--- src/rtl/pkt_rx_ctrl.sv ---
// Serial packet receiver: hunts for a header byte, reads a length byte, then deserializes
// the payload MSB first onto a single-entry valid/ready byte interface with framing pulses.
module pkt_rx_ctrl #(
    parameter logic [7:0]  HEADER  = 8'hB6,
    parameter int unsigned MAX_LEN = 16
) (
    input  logic       clk,
    input  logic       rst,
    input  logic       in_valid,
    input  logic       in_bit,
    output logic [7:0] out_data,
    output logic       out_valid,
    input  logic       out_ready,
    output logic       out_last,
    output logic       hdr_seen,
    output logic       len_err,
    output logic       overrun,
    output logic       pkt_done,
    output logic       busy
);

    typedef enum logic [1:0] {StHunt, StLen, StPayload} state_e;

    state_e     state_q, state_d;
    logic [7:0] sreg_q, sreg_d;
    logic [2:0] bit_cnt_q, bit_cnt_d;
    logic [3:0] fill_q, fill_d;
    logic [7:0] rem_q, rem_d;
    logic [7:0] out_data_q, out_data_d;
    logic       out_valid_q, out_valid_d;
    logic       out_last_q, out_last_d;
    logic       hdr_seen_q, hdr_seen_d;
    logic       len_err_q, len_err_d;
    logic       overrun_q, overrun_d;
    logic       pkt_done_q, pkt_done_d;
    logic       busy_q, busy_d;

    logic [7:0] shifted;
    logic       byte_done;
    logic       holding_free;
    logic       enter_hunt;

    assign shifted      = {sreg_q[6:0], in_bit};
    assign byte_done    = (bit_cnt_q == 3'd7);
    // The held byte may be replaced in the same cycle the consumer takes it.
    assign holding_free = !out_valid_q || out_ready;

    always_comb begin
        state_d     = state_q;
        sreg_d      = sreg_q;
        bit_cnt_d   = bit_cnt_q;
        fill_d      = fill_q;
        rem_d       = rem_q;
        out_data_d  = out_data_q;
        out_valid_d = out_valid_q;
        out_last_d  = out_last_q;
        hdr_seen_d  = 1'b0;
        len_err_d   = 1'b0;
        overrun_d   = 1'b0;
        pkt_done_d  = 1'b0;
        enter_hunt  = 1'b0;

        if (out_valid_q && out_ready) begin
            out_valid_d = 1'b0;
        end

        if (in_valid) begin
            unique case (state_q)
                StHunt: begin
                    sreg_d = shifted;
                    if (fill_q != 4'd8) begin
                        fill_d = fill_q + 4'd1;
                    end
                    // Require seven real bits already shifted in, so reset zeros never match.
                    if (fill_q >= 4'd7 && shifted == HEADER) begin
                        hdr_seen_d = 1'b1;
                        state_d    = StLen;
                        bit_cnt_d  = 3'd0;
                        sreg_d     = 8'd0;
                    end
                end
                StLen: begin
                    sreg_d    = shifted;
                    bit_cnt_d = bit_cnt_q + 3'd1;
                    if (byte_done) begin
                        if (shifted == 8'd0) begin
                            pkt_done_d = 1'b1;
                            enter_hunt = 1'b1;
                        end else if (32'(shifted) > MAX_LEN) begin
                            len_err_d  = 1'b1;
                            enter_hunt = 1'b1;
                        end else begin
                            rem_d   = shifted;
                            state_d = StPayload;
                        end
                    end
                end
                StPayload: begin
                    sreg_d    = shifted;
                    bit_cnt_d = bit_cnt_q + 3'd1;
                    if (byte_done) begin
                        if (holding_free) begin
                            out_data_d  = shifted;
                            out_valid_d = 1'b1;
                            out_last_d  = (rem_q == 8'd1);
                        end else begin
                            overrun_d = 1'b1;
                        end
                        rem_d = rem_q - 8'd1;
                        if (rem_q == 8'd1) begin
                            pkt_done_d = 1'b1;
                            enter_hunt = 1'b1;
                        end
                    end
                end
                default: begin
                    enter_hunt = 1'b1;
                end
            endcase
        end

        // Clearing the hunt window keeps payload bits from forming a header.
        if (enter_hunt) begin
            state_d   = StHunt;
            sreg_d    = 8'd0;
            fill_d    = 4'd0;
            bit_cnt_d = 3'd0;
        end

        busy_d = (state_d != StHunt);
    end

    always_ff @(posedge clk or posedge rst) begin
        if (rst) begin
            state_q     <= StHunt;
            sreg_q      <= 8'd0;
            bit_cnt_q   <= 3'd0;
            fill_q      <= 4'd0;
            rem_q       <= 8'd0;
            out_data_q  <= 8'd0;
            out_valid_q <= 1'b0;
            out_last_q  <= 1'b0;
            hdr_seen_q  <= 1'b0;
            len_err_q   <= 1'b0;
            overrun_q   <= 1'b0;
            pkt_done_q  <= 1'b0;
            busy_q      <= 1'b0;
        end else begin
            state_q     <= state_d;
            sreg_q      <= sreg_d;
            bit_cnt_q   <= bit_cnt_d;
            fill_q      <= fill_d;
            rem_q       <= rem_d;
            out_data_q  <= out_data_d;
            out_valid_q <= out_valid_d;
            out_last_q  <= out_last_d;
            hdr_seen_q  <= hdr_seen_d;
            len_err_q   <= len_err_d;
            overrun_q   <= overrun_d;
            pkt_done_q  <= pkt_done_d;
            busy_q      <= busy_d;
        end
    end

    assign out_data  = out_data_q;
    assign out_valid = out_valid_q;
    assign out_last  = out_last_q;
    assign hdr_seen  = hdr_seen_q;
    assign len_err   = len_err_q;
    assign overrun   = overrun_q;
    assign pkt_done  = pkt_done_q;
    assign busy      = busy_q;

endmodule

--- config.mk ---
export PLATFORM = asap7
export DESIGN_NAME = pkt_rx_ctrl
export DESIGN_NICKNAME = d
export VERILOG_FILES = /design/src/rtl/pkt_rx_ctrl.sv
export SDC_FILE = /design/constraint.sdc
export NUM_CORES = 1
export LEC_CHECK = 0
export ABC_CLOCK_PERIOD_IN_PS = 360
export BUFFER_PORTS_ARGS = -buffer_cell BUFx2_ASAP7_75t_R
export CAP_MARGIN = 20
export CORE_AREA = 1 1 10.2 7.7
export CORNER = TC
export CTS_CLUSTER_DIAMETER = 30
export DETAILED_ROUTE_END_ITERATION = 10
export DIE_AREA = 0 0 11.2 8.7
export PLACE_DENSITY_LB_ADDON = 0.3
export SLEW_MARGIN = 20
export SYNTH_ARGS = -nofsm -noshare
export SYNTH_HDL_FRONTEND = slang
export SYNTH_SLANG_ARGS = --single-unit
--- constraint.sdc ---
# times in ps, capacitances in fF
create_clock -name clk -period 360 [get_ports clk]
set_input_delay 54 -clock clk [delete_from_list [all_inputs] [get_ports clk]]
set_output_delay 54 -clock clk [all_outputs]
set_load 1 [all_outputs]
==> flow_summary.json, run 1 <==
{
  "io_pins": 20,
  "dpl.cell_count": 317,
  "area_delta_synth_final_pct": 14.1,
  "layout.cells.non_filler": 325,
  "clock_latency_ps": 56,
  "die_h_um": 8.70,
  "gr-usage-all-layers_pct": 7.59,
  "antenna_cells": 0,
  "cts.repair.resized": 0,
  "fillerInstances": 316,
  "ys_ff_latch": 39,
  "routed_wl_um": 570,
  "critical_path_class": "reg2reg",
  "grt_pass1_vias": 1922,
  "cts_tree": "done",
  "grt_start_max_net_pins": 40,
  "drc": 0,
  "hold_class": "in2reg",
  "initial_core_util_pct": 53.6,
  "ant_nets": 0,
  "grt_pass1_wl_um": 946,
  "cp-end-kind": "register",
  "ys_warn_count": 1,
  "synthXorXnorAreaFrac_pct": 0.506,
  "synthSimpleGateAreaFrac_pct": 21.9,
  "critical_path_arrival_ps": 349,
  "peakVddDrop_uv": 2060,
  "synth_fa_ha_area_share_pct": 0,
  "cts.htree.levels": 2,
  "netlist_instances": 219,
  "coreArea_um2": 59.1,
  "grt.overflow.total": 0,
  "cts_hold_buf": 0,
  "fin_crit_ps": 308,
  "syn_avg_cell_area_um2": 0.145,
  "finalSetupTns_ps": 0,
  "max_cap_violations": 0,
  "cp_max_fo": 10,
  "p_total_uw": 355,
  "cts.sinks": 39,
  "finalMaxSlewViolations": 0,
  "synth_area_um2": 31.7,
  "required_ps": 401,
  "yosysSeqAreaShare_pct": 46.7,
  "setup-violations-final": 0,
  "hpwlAfterDp_um": 426,
  "dieArea_um2": 97.4,
  "drt-initial-drc-count": 55,
  "place_congestion": 0.552,
  "finalHoldViolCount": 0,
  "fin_crit_sh_pct": 85.6,
  "clk_pin_slew_ps": 41,
  "final_cell_mix": "DFFASRHQNx1, TIEHIx1, INVx1",
  "status": "finished, final reports clean",
  "drt-vias-per-instance": 6.57,
  "synth_comb_area_leader": "compound AO/OA/AOI/OAI gates",
  "vias": 2134,
  "postLayoutCellArea_um2": 36.1,
  "post_drt_wl_per_cell_um": 1.75,
  "max_freq_mhz": 3250,
  "leakagePower_uw": 0.0251,
  "die_width_um": 11.2,
  "worstSetupStartpointType": "register",
  "cts_setup_buffers": 0,
  "rows": 24,
  "worst_pin_slew_ps": 121,
  "placed_area_um2": 35.4,
  "rsz0062_at_grt": "false",
  "clockBufferDepth": 2,
  "synth.distinct_cells": 33,
  "numCtsBuffers": 5,
  "relSlewSlack_pct": 62.1,
  "power_density_mw_per_mm2": 9820,
  "port_buffers": 19,
  "drive_gt1_share_pct": 27.8,
  "finalNetCount": 281,
  "finClkSkew_ps": 7.38,
  "clockRootBuffer": "BUFx2",
  "firstDrtPassIters": 4,
  "synth_compound_area_share_pct": 22.7
}
## through the flow
stage                     util [%]  setup slack [ps]  hold slack [ps]
after floorplan                  -              80.7             57.5
after global placement        59.9              67.0             59.8
after detailed placement      59.9              59.7             61.6
after CTS                     61.1              53.8             20.4
after global routing          61.1              46.2             19.4
final                         61.1              51.9             20.9
## critical path: stages, from the launching register on
cell,delay [ps]
DFFASRHQNx1,101
NAND2x1,28
OA31x2,31
OA21x2,26
OA211x2,43
AND3x1,33
AO221x2,30
## routing by layer
metal  up-vias  track usage [%]  wire [µm]
M1         821                -          -
M2        1167             20.8        247
M3         131             12.9        253
M4          15             2.30         60
M5           0             1.51          8
M6           0                0          0
M7           -                0          0
## logic make-up after synthesis
kind of cell | count (synthesis)
simple gates | 71
xor+xnor | 1
flops | 39
compound gates | 63
buf+inv | 44
other cells | 1
## report_power, final
part	internal, µW	switching, µW	leakage (µW)
clock network	28.5	44.7	0.000853
logic	57.5	58.0	0.0177
registers	135	31.6	0.00659
## worst paths after layout
path	endpoint	slack [ps]	cells after the start	start
max	bit_cnt_q[1]$_DFFE_PP0P_	52	6	sreg_q[1]$_DFFE_PP0P_
min	overrun$_DFF_PP0_	21	3	out_ready
max reg2reg	bit_cnt_q[1]$_DFFE_PP0P_	52	6	sreg_q[1]$_DFFE_PP0P_
min reg2reg	sreg_q[5]$_DFFE_PP0P_	60	1	sreg_q[5]$_DFFE_PP0P_
max in group asynchronous	rem_q[7]$_DFFE_PP0P_	292	3	rst
min in group asynchronous	bit_cnt_q[2]$_DFFE_PP0P_	30	3	rst
## synthesized netlist by cell type
library cell	n	share of area (%)
AND2x2	12	3.3
INVx2	2	0.37
AOI22x1	1	0.46
BUFx3	3	0.83
OR2x2	5	1.4
OA21x2	17	5.5
AO21x1	15	4.1
DFFASRHQNx1	39	47
OR4x1	3	0.97
OAI22x1	7	3.2
AND4x1	5	1.6
OAI21x1	6	2.2
BUFx2	4	0.92
BUFx4f	2	0.74
AND3x4	1	0.64
OR3x1	9	2.5
AO221x2	1	0.51
AND3x1	9	2.5
NOR2x1	8	2.2
AND5x1	2	0.74
TIEHIx1	1	0.14
AND5x2	2	1.8
NAND2x1	14	3.9
INVx1	31	4.3
OA211x2	3	1.1
AO32x1	1	0.37
AOI221x1	1	0.64
XOR2x2	1	0.51
BUFx6f	2	0.92
AOI21x1	5	1.8
AND4x2	1	0.37
OA31x2	1	0.69
AO22x1	5	2.1
## registers in the layout (all words and copies together) (netlist names), 2 cells and up
signal	count
bit_cnt_q	3
state_q	2
out_data	8
fill_q	4
rem_q	8
sreg_q	7
## final cells by class
| cell class | instances | area [µm²] | area share [%] |
|---|---|---|---|
| flip-flops and latches | 39 | 14.8 | 40.9 |
| multi-input cells | 135 | 14.3 | 39.6 |
| repair buffers | 23 | 1.74 | 4.80 |
| tie cells | 39 | 1.71 | 4.72 |
| inverters | 33 | 1.47 | 4.07 |
| well taps | 48 | 1.40 | 3.87 |
| clock buffers | 6 | 0.569 | 1.57 |
| clock inverters | 2 | 0.175 | 0.484 |
No activity file was read; power rests on OpenSTA's default activity.
==> inputs of run 2 (changes only) <==
Settings changed: REMOVE_ABC_BUFFERS set to 1.
==> run 2 against run 1 <==
  * Combinational power about the same
  * Clock power shrank 16%
  * Clock-buffer cell count stayed put
  * Final cell count rose by 0.31%
  * Die area is the same
  * Critical path depth is the same
  * Worst hold slack improved by 3.7 ps
  * Clock skew down 0.55 ps
  * Register-to-register slack improved by 7 ps
==> flow_summary.json, run 2 (synthesized netlist as in run 1, its figures left out) <==
{
  "hpwlAfterDp_um": 399,
  "relSlewSlack_pct": 63.9,
  "firstDrtPassIters": 2,
  "worstSetupStartpointType": "register",
  "drt-initial-drc-count": 92,
  "grt_busiest_layer": "M2",
  "r2r_slack_ps": 59,
  "grt_util_m2_pct": 18.5,
  "whs_path_depth": 3,
  "grt_pass1_wl_um": 848,
  "grt_pass1_vias": 1801,
  "m4_usage_pct": 2.51,
  "p_total_uw": 343,
  "clock_latency_ps": 54,
  "drt-vias-per-instance": 6.52,
  "setup-violations-final": 0,
  "cts_tree": "done",
  "gr-usage-all-layers_pct": 6.84,
  "rows": 24,
  "final_cell_mix": "DFFASRHQNx1, TIEHIx1, INVx1",
  "r2r-start": "sreg_q[1]$_DFFE_PP0P_",
  "worstHoldStart": "out_ready",
  "finalHoldViolCount": 0,
  "power_density_mw_per_mm2": 9510,
  "leakagePower_uw": 0.0250,
  "hold_class": "in2reg",
  "cp-end-kind": "register",
  "clockBufferDepth": 2,
  "grt.m3_usage_pct": 11.4,
  "rr_worst_depth": 6,
  "max_freq_mhz": 3320,
  "critical_path_class": "reg2reg",
  "numCtsBuffers": 5,
  "io_pins": 20,
  "post-place-ws_ps": 62.7,
  "area_delta_synth_final_pct": 13.9,
  "finClkSkew_ps": 6.82,
  "layout.cells.non_filler": 326,
  "critical_path_arrival_ps": 340,
  "holdPathEnd": "overrun$_DFF_PP0_",
  "cts.repair.resized": 0,
  "antenna_cells": 0,
  "rsz0062_at_grt": "false",
  "die_width_um": 11.2,
  "coreArea_um2": 59.1,
  "drive_gt1_share_pct": 28.1,
  "vias": 2126,
  "cts_setup_buffers": 0,
  "finalSetupTns_ps": 0,
  "finalNetCount": 282,
  "drc": 0,
  "cts_hold_buf": 0,
  "place_congestion": 0.560,
  "clockRootBuffer": "BUFx2",
  "grt.overflow.total": 0,
  "clk_pin_slew_ps": 37,
  "status": "finished, final reports clean",
  "dieArea_um2": 97.4,
  "peakVddDrop_uv": 2120,
  "worst_pin_slew_ps": 115,
  "required_ps": 399,
  "die_h_um": 8.70,
  "finalMaxSlewViolations": 0,
  "port_buffers": 19,
  "ant_nets": 0,
  "rr_endpoint": "bit_cnt_q[1]$_DFFE_PP0P_",
  "routed_wl_um": 534,
  "cts.htree.levels": 2,
  "fin_crit_ps": 301,
  "initial_core_util_pct": 53.6,
  "fillerInstances": 328,
  "whs_ps": 24.6,
  "dpl.cell_count": 318,
  "grt_start_max_net_pins": 40,
  "cts.sinks": 39,
  "post_drt_wl_per_cell_um": 1.64,
  "max_cap_violations": 0,
  "finalWorstSetupSlack_ps": 58.9,
  "cp_max_fo": 10,
  "fin_crit_sh_pct": 83.6
}
-- run 2: critical path, cell delays in order, from the launching register on --
cell         delay, ps
DFFASRHQNx1         98
NAND2x1             27
OA31x2              31
OA21x2              26
OA211x2             42
AND3x1              32
AO221x2             30
-- run 2: stage by stage --
step	area (µm²)	utilization, %
final	36.1	61.0
after global routing	36.1	61.0
after CTS	36.1	61.0
after detailed placement	35.5	60.0
after global placement	35.5	60.0
after floorplan	32.3	-
-- run 2: final cells by class --
type | count | area, µm² | share of cell area, %
tap | 48 | 1.40 | 3.88
inverter | 33 | 1.47 | 4.08
clock buffer | 6 | 0.437 | 1.21
multi-input combinational | 135 | 14.3 | 39.7
timing repair buffer | 24 | 1.82 | 5.05
sequential | 39 | 14.8 | 41.0
clock inverter | 2 | 0.146 | 0.404
tie | 39 | 1.71 | 4.73
-- run 2: layer usage --
metal  share of wire, %  up-vias  routed length, µm
M7                    0        -                  0
M6                    0        0                  0
M5                  1.3        0                  7
M4                   13       11                 67
M3                   43      134                229
M2                   43     1158                229
M1                    -      823                  -
-- run 2: worst max path at each step --
stage               cells past startpoint                   from  slack, ps                  endpoint
detailed placement                      6  sreg_q[1]$_DFFE_PP0P_         63  bit_cnt_q[1]$_DFFE_PP0P_
global placement                        6  sreg_q[1]$_DFFE_PP0P_         68  bit_cnt_q[1]$_DFFE_PP0P_
global route                            6  sreg_q[1]$_DFFE_PP0P_         48  bit_cnt_q[1]$_DFFE_PP0P_
CTS                                     6  sreg_q[1]$_DFFE_PP0P_         59  bit_cnt_q[1]$_DFFE_PP0P_
floorplan                               5   state_q[1]$_DFF_PP0_         61   out_data[0]$_DFFE_PP0P_
finish                                  6  sreg_q[1]$_DFFE_PP0P_         59  bit_cnt_q[1]$_DFFE_PP0P_
-- run 2: power by group --
part           internal, µW  switching (µW)
combinational          58.2            58.6
sequential              135            30.0
clock                  19.2            42.1
